[src/rtl/mdu_seq_pkg.sv]
// Shared definitions for the RV32M multiply/divide sequencer.
// Optional early-out paths are enabled by defining MDU_EARLY_OUT_EN.
package mdu_seq_pkg;

    localparam int XLEN  = 32;
    localparam int CNT_W = 5;

    // RV32M funct3 encodings
    localparam logic [2:0] MDU_MUL    = 3'b000;
    localparam logic [2:0] MDU_MULH   = 3'b001;
    localparam logic [2:0] MDU_MULHSU = 3'b010;
    localparam logic [2:0] MDU_MULHU  = 3'b011;
    localparam logic [2:0] MDU_DIV    = 3'b100;
    localparam logic [2:0] MDU_DIVU   = 3'b101;
    localparam logic [2:0] MDU_REM    = 3'b110;
    localparam logic [2:0] MDU_REMU   = 3'b111;

    // Final iteration index of the CALC phase
    localparam logic [CNT_W-1:0] MDU_LAST_CNT = 5'd31;

    typedef enum logic [1:0] {
        MDU_IDLE = 2'b00,
        MDU_CALC = 2'b01,
        MDU_FIX  = 2'b10,
        MDU_DONE = 2'b11
    } mdu_state_e;

    // Magnitude of a value that is treated as signed only when is_signed is set
    function automatic logic [XLEN-1:0] magnitude(input logic [XLEN-1:0] value,
                                                  input logic            is_signed);
        return (is_signed && value[XLEN-1]) ? (~value + 1'b1) : value;
    endfunction

endpackage

[src/rtl/mdu_seq_addsub33.sv]
// Combinational 33-bit adder/subtractor shared by the multiply and divide steps.
// carry=1 on a subtract means no borrow (a >= b).
module mdu_seq_addsub33 (
    input  logic [32:0] a,
    input  logic [32:0] b,
    input  logic        sub,
    output logic [32:0] sum,
    output logic        carry
);

    assign {carry, sum} = {1'b0, a} + {1'b0, (sub ? ~b : b)} + {33'd0, sub};

endmodule

[src/rtl/mdu_seq.sv]
// Multi-cycle RV32M multiply/divide sequencer: one bit per cycle over 32 CALC
// cycles, a sign fix-up cycle, then a one-cycle done pulse.
// Optional feature macro: MDU_EARLY_OUT_EN (trivial operands finish in IDLE).
module mdu_seq
    import mdu_seq_pkg::*;
(
    input  logic            clk,
    input  logic            reset,
    input  logic            start,
    input  logic [2:0]      funct3,
    input  logic [XLEN-1:0] A,
    input  logic [XLEN-1:0] B,
    output logic [XLEN-1:0] C,
    output logic            busy,
    output logic            done,
    output logic            stall
);

    mdu_state_e        state, next_state;
    logic [2:0]        op;
    logic [CNT_W-1:0]  cnt;
    logic [XLEN-1:0]   mb;       // divisor / multiplicand magnitude
    logic [XLEN-1:0]   hi;       // product high half, or partial remainder
    logic [XLEN-1:0]   lo;       // product low half / multiplier, or dividend->quotient
    logic              neg_res;  // negate the selected result in FIX

    logic              sign_a, sign_b;
    logic [XLEN-1:0]   mag_a, mag_b;
    logic              div_zero, div_ovf, early, special;
    logic [XLEN-1:0]   special_c, fix_c;
    logic [32:0]       add_a, add_b, add_sum;
    logic              add_sub, add_carry;

    // Operand sign handling at acceptance
    assign sign_a = A[XLEN-1] & ((funct3 == MDU_MULH) | (funct3 == MDU_MULHSU) |
                                 (funct3 == MDU_DIV)  | (funct3 == MDU_REM));
    assign sign_b = B[XLEN-1] & ((funct3 == MDU_MULH) | (funct3 == MDU_DIV) |
                                 (funct3 == MDU_REM));
    assign mag_a  = magnitude(A, sign_a);
    assign mag_b  = magnitude(B, sign_b);

    assign div_zero = funct3[2] & (B == '0);
    assign div_ovf  = ((funct3 == MDU_DIV) | (funct3 == MDU_REM)) &
                      (A == 32'h8000_0000) & (B == 32'hFFFF_FFFF);
`ifdef MDU_EARLY_OUT_EN
    assign early = (~funct3[2] & ((A == '0) | (B == '0))) |
                   (funct3[2] & ~div_zero & (mag_a < mag_b));
`else
    assign early = 1'b0;
`endif
    assign special = div_zero | div_ovf | early;

    // Result for operations that complete directly from IDLE
    always_comb begin
        // NOTE: every always_comb output gets a default first so no latch is inferred.
        special_c = '0;
        if (div_zero)
            special_c = funct3[1] ? A : '1;
        else if (div_ovf)
            special_c = funct3[1] ? '0 : 32'h8000_0000;
        else if (early)
            special_c = (funct3[2] & funct3[1]) ? A : '0;
    end

    // Adder operands: shift-add for multiply, trial subtract for divide
    always_comb begin
        add_sub = op[2];
        if (op[2]) begin
            add_a = {hi, lo[XLEN-1]};
            add_b = {1'b0, mb};
        end else begin
            add_a = {1'b0, hi};
            add_b = lo[0] ? {1'b0, mb} : 33'd0;
        end
    end

    mdu_seq_addsub33 u_addsub (
        .a     (add_a),
        .b     (add_b),
        .sub   (add_sub),
        .sum   (add_sum),
        .carry (add_carry)
    );

    // Sign fix-up and result selection
    always_comb begin
        fix_c = lo;
        case (op)
            MDU_MUL:                        fix_c = lo;
            MDU_MULH, MDU_MULHSU, MDU_MULHU:
                // High half of the negated 64-bit product
                fix_c = neg_res ? (~hi + {{(XLEN-1){1'b0}}, (lo == '0)}) : hi;
            MDU_DIV, MDU_DIVU:              fix_c = neg_res ? (~lo + 1'b1) : lo;
            default:                        fix_c = neg_res ? (~hi + 1'b1) : hi;
        endcase
    end

    // State register
    always_ff @(posedge clk) begin
        // NOTE: sequential state uses non-blocking assignments so all flops update together.
        if (reset) state <= MDU_IDLE;
        else       state <= next_state;
    end

    // Next-state and status outputs
    always_comb begin
        next_state = state;
        busy       = 1'b0;
        done       = 1'b0;
        case (state)
            MDU_IDLE: if (start) next_state = special ? MDU_DONE : MDU_CALC;
            MDU_CALC: begin
                busy = 1'b1;
                if (cnt == MDU_LAST_CNT) next_state = MDU_FIX;
            end
            MDU_FIX: begin
                busy       = 1'b1;
                next_state = MDU_DONE;
            end
            default: begin
                done       = 1'b1;
                next_state = MDU_IDLE;
            end
        endcase
        stall = ((state == MDU_IDLE) & start) | busy;
    end

    // Datapath: operand latch, per-bit iteration, result write
    always_ff @(posedge clk) begin
        if (reset) begin
            op      <= '0;
            cnt     <= '0;
            mb      <= '0;
            hi      <= '0;
            lo      <= '0;
            neg_res <= 1'b0;
            C       <= '0;
        end else begin
            case (state)
                MDU_IDLE: if (start) begin
                    op      <= funct3;
                    mb      <= mag_b;
                    hi      <= '0;
                    lo      <= mag_a;
                    cnt     <= '0;
                    neg_res <= (funct3[2] & funct3[1]) ? sign_a : (sign_a ^ sign_b);
                    if (special) C <= special_c;
                end
                MDU_CALC: begin
                    cnt <= cnt + 1'b1;
                    if (op[2]) begin
                        if (add_carry) begin
                            hi <= add_sum[XLEN-1:0];
                            lo <= {lo[XLEN-2:0], 1'b1};
                        end else begin
                            hi <= {hi[XLEN-2:0], lo[XLEN-1]};
                            lo <= {lo[XLEN-2:0], 1'b0};
                        end
                    end else begin
                        hi <= add_sum[32:1];
                        lo <= {add_sum[0], lo[XLEN-1:1]};
                    end
                end
                MDU_FIX: C <= fix_c;
                default: ;
            endcase
        end
    end

endmodule

[config.mk]
export PLATFORM = ihp-sg13g2
export DESIGN_NAME = mdu_seq
export DESIGN_NICKNAME = d
export VERILOG_FILES = /design/src/rtl/mdu_seq_pkg.sv /design/src/rtl/mdu_seq_addsub33.sv /design/src/rtl/mdu_seq.sv
export SDC_FILE = /design/constraint.sdc
export NUM_CORES = 1
export LEC_CHECK = 0
export BUFFER_PORTS_ARGS = -buffer_cell sg13g2_buf_1
export CORE_ASPECT_RATIO = 1.75
export CORE_UTILIZATION = 45
export DETAILED_ROUTE_END_ITERATION = 12
export SLEW_MARGIN = 30
export SYNTH_ARGS = -nofsm -noshare
export SYNTH_HDL_FRONTEND = slang
export SYNTH_SLANG_ARGS = --single-unit
[constraint.sdc]
create_clock -name clk -period 2.4 [get_ports clk]
set_input_delay 0.24 -clock clk [delete_from_list [all_inputs] [get_ports clk]]
set_output_delay 0.24 -clock clk [all_outputs]
set_load 0.01 [all_outputs]
[ihp-sg13g2_excerpts/config.mk]
# Excerpt of ihp-sg13g2/config.mk
# A value set with ?= is a default, which the design's own settings replace.
export DONT_USE_CELLS += \
sg13g2_lgcp_1 \
sg13g2_sighold \
sg13g2_slgcp_1 \
sg13g2_dfrbp_2
export MIN_ROUTING_LAYER    ?= Metal2
export MAX_ROUTING_LAYER    ?= Metal5
[ihp-sg13g2_excerpts/tech.lef]
# Excerpt of ihp-sg13g2/lef/sg13g2_tech.lef
LAYER Metal1
  TYPE ROUTING ;
  DIRECTION HORIZONTAL ;
  PITCH 0.42 ;
  WIDTH 0.16 ;
END Metal1
LAYER Metal2
  TYPE ROUTING ;
  DIRECTION VERTICAL ;
  PITCH 0.48 ;
  WIDTH 0.20 ;
END Metal2
LAYER Metal3
  TYPE ROUTING ;
  DIRECTION HORIZONTAL ;
  PITCH 0.42 ;
  WIDTH 0.20 ;
END Metal3
LAYER Metal4
  TYPE ROUTING ;
  DIRECTION VERTICAL ;
  PITCH 0.48 ;
  WIDTH 0.20 ;
END Metal4
LAYER Metal5
  TYPE ROUTING ;
  DIRECTION HORIZONTAL ;
  PITCH 0.42 ;
  WIDTH 0.20 ;
END Metal5
# Excerpt of ihp-sg13g2/lef/sg13g2_stdcell.lef
SITE CoreSite
  CLASS CORE ;
  SIZE 0.48 BY 3.78 ;
END CoreSite
[ihp-sg13g2_excerpts/setRC.tcl]
# Excerpt of ihp-sg13g2/setRC.tcl
# Resistance in kohm and capacitance in pF, per um of wire. Final timing uses extracted values instead.
set_layer_rc -layer Metal2 -resistance 2.53519E-03 -capacitance 1.69121E-04
set_layer_rc -layer Metal3 -resistance 1.54329E-03 -capacitance 1.82832E-04
set_layer_rc -layer Metal4 -resistance 6.31424E-04 -capacitance 1.66454E-04
set_layer_rc -layer Metal5 -resistance 6.84051E-04 -capacitance 8.57431E-05
set_wire_rc -signal -resistance 2.07259E-03 -capacitance 1.73072E-04
set_wire_rc -clock -resistance 2.48603E-03 -capacitance 1.44812E-04
[ihp-sg13g2_excerpts/cells.lib]
/* An excerpt, not the whole library; the values are those that the flow read. Cells: for some kinds
   of gate, the type with the most instances after synthesis (run 1). Some cells of the worst setup
   path after layout (run 1) are included. Delay tables are given for some arcs of that path, cut to
   the rows and columns near its slews and loads. Of an arc's conditions, only those that set its
   delay on the path are kept. Further tables are examples, with their first few index points only.
   Other cells, attributes and tables are omitted. */
/* ihp-sg13g2/lib/sg13g2_stdcell_typ_1p20V_25C.lib */
library (sg13g2_stdcell_typ_1p20V_25C) {
  delay_model : table_lookup;
  capacitive_load_unit (1,pf);
  leakage_power_unit : "1pW";
  time_unit : "1ns";
  voltage_unit : "1V";
  nom_temperature : 25;
  nom_voltage : 1.2;
  operating_conditions (sg13g2_stdcell_typ_1p20V_25C) {
    process : 1;
    temperature : 25;
    voltage : 1.2;
  }
  power_lut_template (POWER_7x7ds1) {
    variable_1 : input_transition_time;
    variable_2 : total_output_net_capacitance;
  }
  lu_table_template (TIMING_DELAY_7x7ds1) {
    variable_1 : input_net_transition;
    variable_2 : total_output_net_capacitance;
  }
  cell (sg13g2_a22oi_1) {
    area : 10.8486;
    pin (Y) {
      direction : "output";
      function : "!((A1*A2)+(B1*B2))";
      timing () {
        related_pin : "A2";
        timing_sense : negative_unate;
        timing_type : combinational;
        when : "(A1 * B1)";
        cell_rise (TIMING_DELAY_7x7ds1) {
          index_1 ("0.0186, 0.0966, 0.174");
          index_2 ("0.001, 0.0234");
          values ( \
            "0.0613914, 0.19217", \
            "0.0914372, 0.225951", \
            "0.110246, 0.254308" \
          );
        }
      }
    }
    pin (A1) {
      direction : "input";
      capacitance : 0.00310361;
    }
    pin (A2) {
      direction : "input";
      capacitance : 0.00309569;
    }
    pin (B1) {
      direction : "input";
      capacitance : 0.00303787;
    }
    pin (B2) {
      direction : "input";
      capacitance : 0.00301539;
    }
  }
  cell (sg13g2_and2_2) {
    area : 10.8864;
    pin (X) {
      direction : "output";
      function : "(A*B)";
      timing () {
        related_pin : "A";
        timing_sense : positive_unate;
        timing_type : combinational;
        cell_fall (TIMING_DELAY_7x7ds1) {
          index_1 ("0.0186, 0.0966, 0.174");
          index_2 ("0.001, 0.0468");
          values ( \
            "0.0697202, 0.133796", \
            "0.107872, 0.173003", \
            "0.134047, 0.201221" \
          );
        }
      }
    }
    pin (A) {
      direction : "input";
      capacitance : 0.00253864;
    }
    pin (B) {
      direction : "input";
      capacitance : 0.00255322;
    }
  }
  cell (sg13g2_dfrbpq_2) {
    area : 50.8032;
    pin (Q) {
      direction : "output";
      function : "IQ";
      timing () {
        related_pin : "CLK";
        timing_sense : non_unate;
        timing_type : rising_edge;
        cell_fall (TIMING_DELAY_7x7ds1) {
          index_1 ("0.0186, 0.0966");
          index_2 ("0.001, 0.0468, 0.078");
          values ( \
            "0.166796, 0.229169, 0.264228", \
            "0.204373, 0.266674, 0.301771" \
          );
        }
      }
    }
    pin (CLK) {
      direction : "input";
      capacitance : 0.00277906;
    }
    pin (D) {
      direction : "input";
      capacitance : 0.00142328;
    }
    pin (RESET_B) {
      direction : "input";
      capacitance : 0.00513072;
    }
    ff (IQ,IQN) {
      clear : "RESET_B'";
      clocked_on : "CLK";
      next_state : "D";
    }
  }
  cell (sg13g2_nand2_1) {
    area : 7.2576;
    cell_leakage_power : 81.2456;
    pin (Y) {
      direction : "output";
      function : "!(A*B)";
    }
    pin (A) {
      direction : "input";
      capacitance : 0.00288593;
    }
    pin (B) {
      direction : "input";
      capacitance : 0.00297812;
    }
  }
  cell (sg13g2_nor2_1) {
    area : 7.2576;
    cell_leakage_power : 82.9235;
    pin (Y) {
      direction : "output";
      function : "!(A+B)";
    }
    pin (A) {
      direction : "input";
      capacitance : 0.00304068;
    }
    pin (B) {
      direction : "input";
      capacitance : 0.00291906;
    }
  }
  cell (sg13g2_o21ai_1) {
    area : 9.072;
    cell_leakage_power : 126.64;
    pin (Y) {
      direction : "output";
      function : "!((A1+A2)*B1)";
      timing () {
        related_pin : "A2";
        timing_sense : negative_unate;
        timing_type : combinational;
        cell_fall (TIMING_DELAY_7x7ds1) {
          index_1 ("0.174, 0.3294, 0.6408");
          index_2 ("0.001, 0.0234");
          values ( \
            "0.0752713, 0.197652", \
            "0.0903018, 0.244209", \
            "0.105905, 0.314431" \
          );
        }
      }
      internal_power () {
        related_pin : "B1";
        rise_power (POWER_7x7ds1) {
          index_1 ("0.0186, 0.0966");
          index_2 ("0.001, 0.0234");
          values ( \
            "0.00172614, 0.00224959", \
            "0.00156982, 0.00200902" \
          );
        }
      }
    }
    pin (A1) {
      direction : "input";
      capacitance : 0.00337155;
    }
    pin (A2) {
      direction : "input";
      capacitance : 0.0033406;
    }
    pin (B1) {
      direction : "input";
      capacitance : 0.00320963;
    }
  }
}
Yosys cells after proc, flatten, opt, wreduce, memory -nomap -nowiden
Index checks and enable logic that the tools add are counted.
- add/sub/neg operators: 8
- multiply operators: 0
- divide/modulo/power cells: 0
- magnitude comparators: 0
- equality and inequality tests: 17
- shifts and indexed selects: 0
- muxes and demuxes: 34
- bitwise operators: 21
- reductions and logical operators: 16
- operators by type and width (cell ; number):
    32-bit two-way mux ; 18
    32-bit case mux with 2 select lines ; 3
    32-bit by 1-bit adder with 32-bit output (second input constant) ; 4
    32-bit NOT ; 4
    32-bit case mux with 3 select lines ; 1
    33-bit two-way mux ; 2
    32-bit == test (second input constant) ; 2
    32-bit logical NOT ; 2
    33-bit by 33-bit adder with 34-bit output ; 1
    34-bit by 1-bit adder with 34-bit output ; 1
    32-bit NOT with 33-bit output ; 1
    32-bit by 1-bit adder with 32-bit output ; 1
    3-bit == test (second input constant) ; 4
    5-bit case mux with 2 select lines ; 1
    3-bit by 2-bit == test with 1-bit output (second input constant) ; 3
    1-bit bitwise OR ; 8
    1-bit AND ; 7
    3-bit by 1-bit == test with 1-bit output (second input constant) ; 2
    2-bit two-way mux ; 3
    2-bit != test (second input constant) ; 3
    2-bit case mux with 3 select lines ; 1
    2-bit AND reduction ; 3
    3-bit OR reduction ; 2
    5-bit by 1-bit adder with 5-bit output (second input constant) ; 1
    other kinds (12) ; 18
- register bits: 139
- latch bits: 0
- memory bits (writable): 0
- ROM bits: 0
- input bits: 70
- output and inout bits: 35
- logic and storage cells: 104
- memories kept: 0

Depth between registers and ports, before layout
Gate-level depths: netlist (run 1).
- depth after elaboration: 9
- mapped depth: 19
- depth with buffers taken out: 11

By module
Synthesis (run 1) repeated with hierarchy kept, for this count alone.
- cell total of the unflattened synthesis: 2568
- area total of the unflattened synthesis: 30678.5 µm²
- modules (own cells, without submodules) (module ; instances ; cells an instance ; area each (µm²) ; sequential area each (µm²)):
    mdu_seq ; 1 ; 1850 ; 23356.6 ; 6809.4
    mdu_seq_addsub33 ; 1 ; 718 ; 7321.9 ; 0.0

Least setup slack after synthesis (run 1)
OpenSTA, ideal clock, no wires.
- path type: input to register
- from: input B[0]
- to: register C[15]
- setup time: 119 ps
- arrival time: 2027 ps
- data required time: 2281 ps
- slack: 254 ps
- stages on the path: 18
- path buffers: 8
- cells stage by stage: buf_2 > nor4_2 > and4_1 > buf_1 > nand3b_1 > buf_1 > or3_1 > buf_2 > or2_1 > nor4_2 > buf_4 > nor3_1 > nor2_1 > buf_4 > nor2_1 > buf_4 > buf_4 > a21o_1
- word-level cells in the longest chain between the ends: 7
- elaborated cells on any way between the ends: 12
- those cells by class: 2 x eq/ne; 5 x mux; 3 x bitwise; 2 x reduce/logical
- RTL lines (element ; RTL line ; RTL):
    start, declared ; mdu_seq.sv:12 ; input logic [XLEN-1:0] B,
    32-bit == test ; mdu_seq.sv:44 ; (A == 32'h8000_0000) & (B == 32'hFFFF_FFFF);
    1-bit AND ; mdu_seq.sv:44 ;
    32-bit two-way mux ; mdu_seq.sv:59 ; else if (div_ovf)
    32-bit two-way mux ; mdu_seq.sv:57 ; if (div_zero)
    32-bit two-way mux ; mdu_seq.sv:147 ; if (special) C <= special_c;
    32-bit two-way mux ; mdu_seq.sv:140 ; MDU_IDLE: if (start) begin
    32-bit case mux with 2 select lines ; mdu_seq.sv:139 ; case (state)
    end signal, assigned ; mdu_seq.sv:147 ;
    end signal, assigned ; mdu_seq.sv:164 ; MDU_FIX: C <= fix_c;
    end, declared ; mdu_seq.sv:13 ; output logic [XLEN-1:0] C,
Parallel ways exist; a longest one is shown, timed or not. The select of a mux whose other input is x is not followed.
A chain may end at the register's enable or synchronous reset.

Worst setup path in the final report (run 1)
- from: register lo[0]
- to: register hi[21]
- word-level cells in the longest chain between the ends: 9
- RTL lines (element ; RTL line ; RTL):
    start, declared ; mdu_seq.sv:24 ; logic [XLEN-1:0] lo;
    start signal, assigned ; mdu_seq.sv:144 ; lo <= mag_a;
    start signal, assigned ; mdu_seq.sv:154 ; lo <= {lo[XLEN-2:0], 1'b1};
    start signal, assigned ; mdu_seq.sv:157 ; lo <= {lo[XLEN-2:0], 1'b0};
    32-bit two-way mux (*) ; mdu_seq.sv:73 ; add_b = lo[0] ? {1'b0, mb} : 33'd0;
    32-bit two-way mux (*) ; mdu_seq.sv:68 ; if (op[2]) begin
    32-bit NOT with 33-bit output ; mdu_seq_addsub33.sv:11 ; assign {carry, sum} = {1'b0, a} + {1'b0, (sub ? ~b : b)} + {33'd0, sub};
    33-bit two-way mux (*) ; mdu_seq_addsub33.sv:11 ;
    33-bit by 33-bit adder with 34-bit output (*) ; mdu_seq_addsub33.sv:11 ;
    34-bit by 1-bit adder with 34-bit output (*) ; mdu_seq_addsub33.sv:11 ;
    32-bit two-way mux ; mdu_seq.sv:152 ; if (add_carry) begin
    32-bit two-way mux (*) ; mdu_seq.sv:151 ; if (op[2]) begin
    32-bit case mux with 2 select lines (*) ; mdu_seq.sv:139 ;
    end signal, assigned ; mdu_seq.sv:153 ; hi <= add_sum[XLEN-1:0];
    end signal, assigned ; mdu_seq.sv:156 ; hi <= {hi[XLEN-2:0], lo[XLEN-1]};
    end signal, assigned ; mdu_seq.sv:160 ; hi <= add_sum[32:1];
    end, declared ; mdu_seq.sv:23 ; logic [XLEN-1:0] hi;
Mark *: on every way between the ends. The rest lies on a longest branch, timed or not.

Use of the excerpt's cells after synthesis (run 1)
- cells by type (cell ; number ; area (µm²)):
    o21ai_1 ; 265 ; 2404.1
    nand2_1 ; 244 ; 1770.9
    nor2_1 ; 239 ; 1734.6
    a22oi_1 ; 66 ; 716.0
    types not in the excerpt (34) ; 1477 ; 20519.0
    all cells ; 2291 ; 27144.6

Slew, load and delay along the final worst setup path (run 1)
With extracted wires. A load is pins plus wire; the timer also models wire resistance, so a delay can differ from the table's value at that load.
- path type: register to register
- clock arrival at the launching flip-flop: 0.2895 ns
- arc by arc (cell ; pins ; transitions ; input wire delay (ns) ; input transition (ns) ; load (pF) ; arc delay (ns) ; output arrival (ns)):
    dfrbpq_2 ; CLK->Q ; rise->fall ; 0.0000 ; 0.0222 ; 0.0358 ; 0.2156 ; 0.5051
    buf_8 ; A->X ; fall->fall ; 0.0006 ; 0.0674 ; 0.0353 ; 0.0981 ; 0.6038
    buf_16 ; A->X ; fall->fall ; 0.0015 ; 0.0294 ; 0.0487 ; 0.0763 ; 0.6815
    buf_16 ; A->X ; fall->fall ; 0.0022 ; 0.0250 ; 0.0229 ; 0.0700 ; 0.7538
    nand3_1 ; A->Y ; fall->rise ; 0.0003 ; 0.0204 ; 0.0047 ; 0.0369 ; 0.7910
    nand3_1 ; C->Y ; rise->fall ; 0.0000 ; 0.0627 ; 0.0141 ; 0.1526 ; 0.9436
    buf_1 ; A->X ; fall->fall ; 0.0002 ; 0.1362 ; 0.0056 ; 0.1074 ; 1.0513
    a221oi_1 ; A1->Y ; fall->rise ; 0.0001 ; 0.0305 ; 0.0122 ; 0.2113 ; 1.2627
    o21ai_1 ; A2->Y ; rise->fall ; 0.0003 ; 0.2123 ; 0.0057 ; 0.1062 ; 1.3691
    a21o_1 ; A2->X ; fall->fall ; 0.0001 ; 0.0647 ; 0.0036 ; 0.1266 ; 1.4958
    a21o_2 ; B1->X ; fall->fall ; 0.0000 ; 0.0314 ; 0.0253 ; 0.1618 ; 1.6576
    a21oi_2 ; A1->Y ; fall->rise ; 0.0010 ; 0.0634 ; 0.0197 ; 0.1138 ; 1.7724
    o21ai_1 ; A1->Y ; rise->fall ; 0.0005 ; 0.1081 ; 0.0169 ; 0.1504 ; 1.9232
    buf_1 ; A->X ; fall->fall ; 0.0004 ; 0.1200 ; 0.0044 ; 0.1002 ; 2.0239
    buf_2 ; A->X ; fall->fall ; 0.0000 ; 0.0269 ; 0.0137 ; 0.0819 ; 2.1058
    and2_2 ; A->X ; fall->fall ; 0.0001 ; 0.0332 ; 0.0200 ; 0.1034 ; 2.2093
    buf_1 ; A->X ; fall->fall ; 0.0001 ; 0.0455 ; 0.0095 ; 0.0851 ; 2.2945
    a22oi_1 ; A2->Y ; fall->rise ; 0.0001 ; 0.0387 ; 0.0051 ; 0.0933 ; 2.3879
    nand3_1 ; B->Y ; rise->fall ; 0.0000 ; 0.0903 ; 0.0030 ; 0.0902 ; 2.4781
- arrival time: 2.4782 ns
- data required time: 2.5642 ns
- slack: 0.0860 ns

==> results of run 1 <==
==> how the worst max path moves through the flow <==
stage / slack (ns) / depth (start not counted) / to
final: 0.09 / 18 / hi[21]
after global routing: -0.06 / 16 / hi[24]
after CTS: 0.007 / 15 / hi[30]
after detailed placement: -0.24 / 16 / hi[17]
after global placement: -0.002 / 14 / hi[17]
after floorplan: 0.25 / 18 / C[15]
==> sequential cells by signal (all words and copies together) (netlist names) <==
signal and cells:
neg_res 1, op 3, hi 32, state 2, mb 32, C 32
lo 32, cnt 5
==> logic make-up (layout without fill, tap and decap cells) <==
kind of cell           Yosys count  after routing  share of synthesized area
AND/OR/NAND/NOR                994            994                     0.3184
AO/OA/AOI/OAI                  625            625                     0.2303
buffers and inverters          387            647                     0.1186
flip-flops                     139            139                     0.2509
XOR/XNOR                       115            115                    0.06149
multiplexers                    30             30                    0.02005
other                            1            139                  0.0002674
==> cell type report <==
class,count,share of cell area
clock buffers,49,0.06896
clock inverters,11,0.001858
inverters,55,0.009683
multi-input cells,1764,0.5320
flip-flops and latches,139,0.2116
tie cells,139,0.03130
repair buffers,532,0.1446
==> routing by layer <==
layer,vias up,wire [microns]
Metal2,8233,41140
Metal4,6,10770
Metal3,1117,27040
Metal5,-,39
Metal1,8551,-
==> cells in the mapped netlist <==
cell type and instances:
buf_4 31, nor4_1 21, nor2b_1 52, tiehi 1, nor4_2 8, inv_2 1, a22oi_1 66, nor2_2 1
and3_1 13, a21oi_1 189, mux2_1 30, buf_1 233, buf_8 6, nor3_1 85, inv_1 54, nand3_1 106
dfrbpq_1 139, nand2_1 244, or2_1 16, nand3b_1 38, buf_16 2, a21o_1 59, o21ai_1 265, or3_1 8
nor3_2 2, xor2_1 36, nand2b_1 76, or4_1 6, a221oi_1 45, nand2b_2 1, and4_1 7, and2_1 40
buf_2 60, xnor2_1 79, nand2_2 2, a21oi_2 1, nor2_1 239, nand4_1 29
==> where the power goes <==
group / switching, uW / total (uW) / internal, uW
sequential: 147 / 3450 / 3300
combinational: 924 / 1530 / 602
clock: 1090 / 4060 / 2970
==> timing repair <==
item	CTS	global route
hold buffers	0	0
gates resized for setup	5	55
setup endpoints to repair	33	35
setup buffers	2	21
pin swaps	3	44
==> worst register-to-register path: cells and delay by family (launching register included) <==
family / cells / stage delay [ns]
DFF: 1 / 0.22
AOI/OAI and AO/OA: 7 / 0.96
and+or+nand+nor: 4 / 0.38
buffers and inverters: 7 / 0.63
==> layout by cell type (no fill, tap or decap), types with 36 or more instances in the layout <==
cell,count
nor2b_1,50
a21oi_1,188
nand2b_1,76
a22oi_1,66
buf_1,432
buf_16,55
nor3_1,85
xor2_1,36
a21o_1,58
inv_1,65
a221oi_1,45
tiehi,139
and2_1,38
nand3b_1,38
xnor2_1,79
dfrbpq_1,133
nand3_1,106
buf_2,49
nand2_1,243
nor2_1,238
o21ai_1,265
==> through the flow <==
stage / util / setup slack [ns]
floorplan: - / 0.2544
global placement: 0.4929 / -0.002493
detailed placement: 0.4930 / -0.2429
CTS: 0.5321 / 0.006581
global route: 0.5414 / -0.06025
finish: 0.5414 / 0.08599
==> flow_summary_export.csv, run 1 <==
group,metric,value,unit
global_route,grt-busiest-layer,"Metal2",
synthesis,syn_inst,2291,
worst_setup_path,critical-path-max-stage-delay,0.22,ns
worst_setup_path,worst-setup-path-type,"flip-flop to flip-flop",
finish,insertedDiodeCount,0,
place,dp_hpwl,65.16,mm
clock_tree,clkSinkCount,139,
power_and_ir_drop,cellPowerDensity,280.4,nW/um^2
global_route,antenna_found_initial,0,
die,die_area,79420,sq um
worst_setup_path,crit_chain,"buf_8 -> buf_16 -> buf_16 -> nand3_1 -> nand3_1 -> buf_1 -> a221oi_1 -> o21ai_1 -> a21o_1 -> a21o_2 -> a21oi_2 -> o21ai_1 -> buf_1 -> buf_2 -> and2_2 -> buf_1 -> a22oi_1 -> nand3_1",
synthesis,seq_area_frac_synth,0.2509,
route,wl,78.99,mm
finish,drive_above_1_share,0.06694,
hold_path,min_path_type,"input pin to flip-flop",
timing,slew_viol_final,0,
clock_tree,cts_max_level,5,
timing,whs,0.1923,ns
status,failed_checks,"fanout limit",
synthesis,ys_seq_elements,139,
worst_setup_path,ff2ff_path_depth,18,
timing,fmax,0.4321,GHz
hold_path,hold_depth,2,
timing,timing.final.crit_share,0.9642,
synthesis,synth.area.top_cells,"dfrbpq_1, o21ai_1, nand2_1, nor2_1, a21oi_1",
global_route,track_usage,0.1306,
finish,finish.instance_area,32230,sq um
synthesis,yosys_warnings,1,
global_route,grt_overflow,0,
global_route,grt_max_degree,17,
route,drt-wirelength-per-cell,29.37,microns
route,firstDrtPassIters,5,
timing,setup-tns-final,0,ns
global_route,grt_use_metal3,0.1551,
finish,fin_nets,2750,
place,gp_congestion,0.5395,
worst_setup_path,r2r-end,"hi[21]",
die,start_util,0.4560,
worst_setup_path,slowest_stage,"dfrbpq_2",
worst_setup_path,critPathMaxFanout,7,
worst_setup_path,critPathRequiredTime,2.56,ns
route,dr.first_iter.drc_count,1779,
route,viasPerCell,6.659,
finish,area.sequential,6820,sq um
worst_setup_path,cp-start-kind,"flip-flop",
die,die_w,220.7,microns
power_and_ir_drop,irDropWorstVdd,0.01720,V
global_route,first_global_vias,16180,
die,die_h,359.9,microns
timing,setup_viol,0,
timing,skew,0.01503,ns
timing,relSlewSlack,0.7721,
worst_setup_path,ff2ff_setup_slack,0.09,ns
synthesis,synth_top_area_cell,"dfrbpq_1",
clock_tree,cts_buffer_depth,3,
synthesis,synth_area,27150,sq um
place,port_buffers,104,
finish,instances_no_fill,2689,
clock_tree,cts_buffers,49,
place,placed_area,29350,sq um
timing,worst_pin_slew,0.5714,ns
route,antenna_left,0,
hold_path,min_to,"lo[0]",
finish,multi_input_area,17150,sq um
synthesis,yosysUniqueCellTypes,38,
run,cap_violations,0,
finish,areaGrowthSynthToFinish,18.73,%
power_and_ir_drop,p_leak,1.849,uW
worst_setup_path,path_buf_inv,7,
worst_setup_path,worstSetupStartpoint,"lo[0]",
timing,period_needed,2.314,ns
worst_setup_path,crit_arrival,2.48,ns
clock_tree,clk-insertion-delay-late,0.30,ns
clock_tree,path_clk_slew,0.02,ns
clock_tree,cts_tree,"done",
route,vias,17910,
status,status,"finished with violations",
die,io_pins,105,
timing,rsz0062_at_grt,"yes",
synthesis,postSynthAreaPerCell,11.85,sq um
global_route,grtUsagemetal2,0.3686,
finish,nFillCells,3608,
worst_setup_path,crit_path_end_kind,"flip-flop",
hold_path,min-delay-start,"reset",
global_route,grt_pass1_wl,117.4,mm
global_route,grtUsagemetal4,0.02371,
route,drc,0,
die,core-area,59530,sq um
worst_setup_path,cp_top_family,"compound AO/OA/AOI/OAI gates",
die,core.rowCount,85,
worst_setup_path,timing.rr.start,"lo[0]",
place,dp.cells,2606,
timing,finalHoldViolCount,0,
synthesis,yosysTopAreaCellShare,0.2509,
die,taps,0,
clock_tree,root_buffer,"buf_16",
timing,drv_fanout,1,
power_and_ir_drop,p_total,9038,uW
No activity file was read; power rests on OpenSTA's default activity.
==> inputs of run 2 (changes only) <==
==> constraint.sdc (replaced) <==
create_clock -name clk -period 2.4 [get_ports clk]
set_input_delay 0.12 -clock clk [delete_from_list [all_inputs] [get_ports clk]]
set_output_delay 0.12 -clock clk [all_outputs]
set_load 0.01 [all_outputs]
==> run 2 against run 1 <==
The flow finishes with violations (fanout limit, setup timing). Via count up 1.7%. Flip-flop and latch count is the same. Worst setup slack got worse by 0.094 ns. Fmax fell by 3.9%. Critical endpoint is now hi[8].
==> flow_summary_export.csv, run 2 (same netlist as run 1, synthesis figures left out) <==
group,metric,value,unit
clock_tree,cts_buffer_depth,3,
worst_setup_path,critPathRequiredTime,2.54,ns
timing,slew_viol_final,0,
timing,fmax,0.4153,GHz
timing,rsz0062_at_grt,"yes",
place,dp_slack,-0.1310,ns
timing,timing.final.crit_share,1.003,
power_and_ir_drop,cellPowerDensity,278.3,nW/um^2
die,io_pins,105,
worst_setup_path,timing.rr.start,"lo[0]",
finish,areaGrowthSynthToFinish,19.75,%
global_route,track_usage,0.1333,
timing,worst_pin_slew,0.8701,ns
finish,multi_input_area,17240,sq um
route,firstDrtPassIters,5,
worst_setup_path,path_buf_inv,9,
clock_tree,clkSinkCount,139,
die,taps,0,
worst_setup_path,crit_path_end_kind,"flip-flop",
worst_setup_path,critical-path-max-stage-delay,0.20,ns
global_route,grt_overflow,0,
worst_setup_path,worstSetupStartpoint,"lo[0]",
global_route,grt-busiest-layer,"Metal2",
status,failed_checks,"fanout limit, setup timing",
timing,skew,0.01737,ns
clock_tree,clk-insertion-delay-late,0.30,ns
worst_setup_path,worst-setup-path-type,"flip-flop to flip-flop",
global_route,grtUsagemetal2,0.3756,
finish,nFillCells,3550,
hold_path,min-delay-start,"B[28]",
global_route,grt_use_metal3,0.1574,
hold_path,min_path_type,"input pin to flip-flop",
run,cap_violations,0,
finish,fin_util,0.5461,
power_and_ir_drop,irDropWorstVdd,0.01948,V
finish,insertedDiodeCount,0,
route,antenna_left,0,
worst_setup_path,critPathMaxFanout,7,
clock_tree,cts_max_level,5,
global_route,antenna_found_initial,0,
clock_tree,path_clk_slew,0.02,ns
route,drc,0,
finish,layout_commonest_cell,"buf_1",
place,gp_congestion,0.5297,
die,core-area,59530,sq um
worst_setup_path,crit_chain,"buf_8 -> buf_16 -> buf_8 -> buf_8 -> nand3_1 -> nand3_1 -> buf_1 -> a221oi_1 -> o21ai_1 -> a21o_1 -> a21o_2 -> a21oi_2 -> buf_2 -> o21ai_1 -> buf_4 -> buf_16 -> buf_1 -> nor2_2 -> a21oi_1 -> o21ai_1",
route,wl,81.33,mm
status,status,"finished with violations",
finish,fin_nets,2787,
global_route,grt_max_degree,17,
place,port_buffers,104,
worst_setup_path,crit_arrival,2.55,ns
power_and_ir_drop,p_leak,1.843,uW
die,die_area,79420,sq um
finish,layout_common_cells,"buf_1, o21ai_1, nand2_1",
die,start_util,0.4560,
timing,finalWorstSetupSlack,-0.008036,ns
global_route,grtUsagemetal4,0.02590,
worst_setup_path,cp_top_family,"compound AO/OA/AOI/OAI gates",
worst_setup_path,slowest_stage,"a221oi_1",
timing,drv_fanout,1,
die,core.rowCount,85,
clock_tree,cts_tree,"done",
die,die_w,220.7,microns
clock_tree,root_buffer,"buf_16",
die,die_h,359.9,microns
timing,finalHoldViolCount,0,
timing,relSlewSlack,0.6530,
place,dp_hpwl,65.98,mm
route,viasPerCell,6.681,
route,vias,18210,
clock_tree,cts_buffers,49,
route,drt-wirelength-per-cell,29.84,microns
global_route,grt_pass1_wl,119.7,mm
global_route,first_global_vias,16350,
timing,period_needed,2.408,ns
timing,setup_viol,1,
finish,drive_above_1_share,0.07190,
finish,area.sequential,6820,sq um
worst_setup_path,cp-start-kind,"flip-flop",
route,dr.first_iter.drc_count,1668,
## run 2: changes by cell type in the layout (fill, tap and decap cells not counted), sizes merged
cell         delta
dlygate4sd3     +2
buf            +35
## run 2: report_power, final
group	switching (uW)	internal (uW)
clock network	1100	2970
registers	148	3300
logic	938	590
## run 2: per-stage QoR
stage / cell area [sq um] / setup TNS, ns / hold WS (ns) / cells / power (uW)
2_1_floorplan: 28150 / 0 / 0.2670 / 2429 / 4451
3_3_place_gp: 29110 / -0.4992 / 0.2732 / 2584 / 4871
3_5_place_dp: 29110 / -1.451 / 0.2764 / 2584 / 4897
4_1_cts: 31530 / 0 / 0.006629 / 2657 / 8971
5_1_grt: 32510 / -1.540 / 0.06480 / 2726 / 9327
6_report: 32510 / -0.008036 / 0.1028 / 2726 / 9048
## run 2: worst paths after layout
check | endpoint | slack [ns] | depth (start not counted)
setup / recovery | hi[8] | -0.008 | 20
hold / removal | mb[28] | 0.10 | 3
setup reg to reg | hi[8] | -0.008 | 20
hold reg to reg | C[24] | 0.28 | 2
## run 2: area by class of cell
cell class                      count  area share
Clock buffer                       49     0.06837
Clock inverter                     11    0.001842
Inverter                           55    0.009432
Multi-Input combinational cell   1764      0.5303
Sequential cell                   139      0.2098
Tie cell                          139     0.03103
Timing Repair Buffer              569      0.1492
## run 2: layer usage
| metal | routed length (microns) | part of all wire |
|---|---|---|
| Metal5 | 122 | 0.0015 |
| Metal4 | 11440 | 0.14 |
| Metal3 | 27490 | 0.34 |
| Metal2 | 42280 | 0.52 |
## run 2: repair_timing
item	4_1_cts	5_1_grt
hold endpoints to repair	2	0
pin swaps	3	52
resized for setup	6	81
hold buffers	2	0
setup buffers	11	79
setup endpoints to repair	10	35
## run 2: tightest hold or removal path, stage by stage
cell and delay (ns):
buf_1 0.08, xnor2_1 0.10, a21oi_1 0.06
==> inputs of run 3 (changes only) <==
--- a/config.mk
+++ b/config.mk
@@ -7,8 +7,10 @@
 export LEC_CHECK = 0
 export BUFFER_PORTS_ARGS = -buffer_cell sg13g2_buf_1
 export CORE_ASPECT_RATIO = 1.75
-export CORE_UTILIZATION = 45
+export CORE_UTILIZATION = 55
 export DETAILED_ROUTE_END_ITERATION = 12
+export PLACE_DENSITY = 0.74
+export SKIP_CTS_REPAIR_TIMING = 1
 export SLEW_MARGIN = 30
 export SYNTH_ARGS = -nofsm -noshare
 export SYNTH_HDL_FRONTEND = slang
==> constraint.sdc (replaced) <==
create_clock -name clk -period 3 [get_ports clk]
set_input_delay 0.15 -clock clk [delete_from_list [all_inputs] [get_ports clk]]
set_output_delay 0.15 -clock clk [all_outputs]
set_load 0.01 [all_outputs]
==> run 3 against run 2 <==
The flow finishes with violations (fanout limit). Hold slack improved by 0.021 ns. Sequential power shrank 20%. Combinational power is 31% lower. Count of clock-buffer cells in the layout did not move. Critical path type unchanged. Clock power down 21%. Die area decreased by 16%. Critical endpoint is now hi[6]. Non-clock buffer count shrank 224. Core utilization rose by 7.1 points. Clock skew grew 0.0061 ns. Highest routed layer unchanged. Flip-flop and latch count is the same.
==> flow_summary_export.csv, run 3 (same netlist as run 1, synthesis figures left out) <==
group,metric,value,unit
clock_tree,clk-insertion-delay-late,0.31,ns
finish,insertedDiodeCount,0,
clock_tree,root_buffer,"buf_16",
die,die_w,202.9,microns
clock_tree,cts_buffer_depth,3,
finish,fin_nets,2563,
place,port_buffers,104,
timing,setup-tns-final,0,ns
global_route,grt_overflow,0,
place,dp.cells,2441,
route,drc,0,
timing,relSlewSlack,0.7095,
worst_setup_path,critPathMaxFanout,8,
route,drt-wirelength-per-cell,29.12,microns
route,dr.first_iter.drc_count,1736,
timing,period_needed,2.682,ns
route,wl,72.86,mm
die,start_util,0.5568,
timing,rsz0062_at_grt,"no",
hold_path,hold_depth,3,
worst_setup_path,worst-setup-path-type,"flip-flop to flip-flop",
power_and_ir_drop,irDropWorstVdd,0.01069,V
place,gp_congestion,0.5427,
power_and_ir_drop,netSwitchingFraction,0.2352,
power_and_ir_drop,p_int,5397,uW
finish,layout_commonest_cell,"buf_1",
timing,slew_viol_final,0,
clock_tree,path_clk_slew,0.02,ns
status,failed_checks,"fanout limit",
power_and_ir_drop,p_total,7059,uW
timing,worst_pin_slew,0.7285,ns
timing,skew,0.02343,ns
die,io_pins,105,
global_route,antenna_found_initial,0,
worst_setup_path,crit_arrival,2.85,ns
finish,instances_no_fill,2502,
worst_setup_path,slowest_stage,"dfrbpq_1",
timing,fmax,0.3728,GHz
place,dp_hpwl,59.50,mm
global_route,grt_pass1_wl,110.3,mm
timing,finalHoldViolCount,0,
clock_tree,cts_max_level,5,
status,status,"finished with violations",
finish,drive_above_1_share,0.03317,
power_and_ir_drop,power_switching,1660,uW
worst_setup_path,critPathRequiredTime,3.17,ns
timing,drv_fanout,1,
worst_setup_path,critical-path-max-stage-delay,0.32,ns
timing,setup_viol,0,
die,die_area,66750,sq um
die,taps,0,
power_and_ir_drop,power_frac_clock,0.457,
run,cap_violations,0,
timing,timing.final.crit_share,0.8941,
global_route,grt_max_degree,17,
clock_tree,cts_tree,"done",
global_route,track_usage,0.1449,
clock_tree,cts_buffers,49,
worst_setup_path,ff2ff_path_depth,16,
route,firstDrtPassIters,5,
route,viasPerCell,6.937,
die,core-area,48760,sq um
worst_setup_path,crit_chain,"buf_1 -> buf_1 -> nand3_1 -> nand3_1 -> nand2_1 -> o21ai_1 -> nand2_1 -> a221oi_1 -> nand3b_1 -> o21ai_1 -> buf_2 -> buf_2 -> buf_1 -> nor2_1 -> a21oi_1 -> o21ai_1",
power_and_ir_drop,p_leak,1.297,uW
finish,layout_common_cells,"buf_1, o21ai_1, nand2_1",
hold_path,min_path_type,"input pin to flip-flop",
clock_tree,clkSinkCount,139,
route,vias,17360,
power_and_ir_drop,cellPowerDensity,234.8,nW/um^2
worst_setup_path,cp-start-kind,"flip-flop",
die,die_h,328.9,microns
power_and_ir_drop,power_frac_comb,0.151,
route,antenna_left,0,
worst_setup_path,crit_path_end_kind,"flip-flop",
finish,areaGrowthSynthToFinish,10.75,%
global_route,first_global_vias,15630,
die,core.rowCount,77,
power_and_ir_drop,p_seq_frac,0.392,
==> run 3: metal layers <==
layer,GRT usage,wire [microns],vias up
Metal1,-,-,8167
Metal4,0.04062,11710,15
Metal5,0,61,-
Metal2,0.4038,36180,7979
Metal3,0.1689,24910,1196
==> run 3: critical path: cells and delay by family, from the launching register on <==
family	cells	cell delay, ns
AND/OR/NAND/NOR	6	0.73
buffers and inverters	5	0.88
flip-flops	1	0.32
AO/OA/AOI/OAI	5	0.63
==> run 3: metrics by stage <==
step	hold WS (ns)	setup WS [ns]	instance area, sq um	util
6_report	0.1238	0.3177	30060	0.6166
5_1_grt	0.02493	0.07767	30060	0.6166
4_1_cts	0.05448	0.3674	30050	0.6163
3_5_place_dp	0.2777	0.1644	27770	0.5695
3_3_place_gp	0.2731	0.2809	27770	0.5695
2_1_floorplan	0.2873	0.9444	28150	-
==> run 3: final timing paths <==
kind | startpoint | endpoint | slack [ns]
worst max-delay path | lo[0] | hi[6] | 0.32
worst min-delay path | B[0] | mb[0] | 0.12
worst max register to register | lo[0] | hi[6] | 0.32
worst min register to register | C[4] | C[4] | 0.28
==> run 3: layout make-up <==
type	instances	area, sq um
multi-input cells	1764	17110
fillers	2783	18690
flip-flops and latches	139	6809
tie cells	139	1009
clock inverters	11	59.88
inverters	55	301.2
clock buffers	49	2223
repair buffers	345	2551
==> run 3: power groups by stage <==
stage	Clock [uW]	Combinational [uW]	Sequential [uW]
2_1_floorplan	0	896	2660
3_3_place_gp	0	1010	2780
3_5_place_dp	0	1030	2780
4_1_cts	3230	1040	2770
5_1_grt	3340	1170	2780
6_report	3220	1060	2770
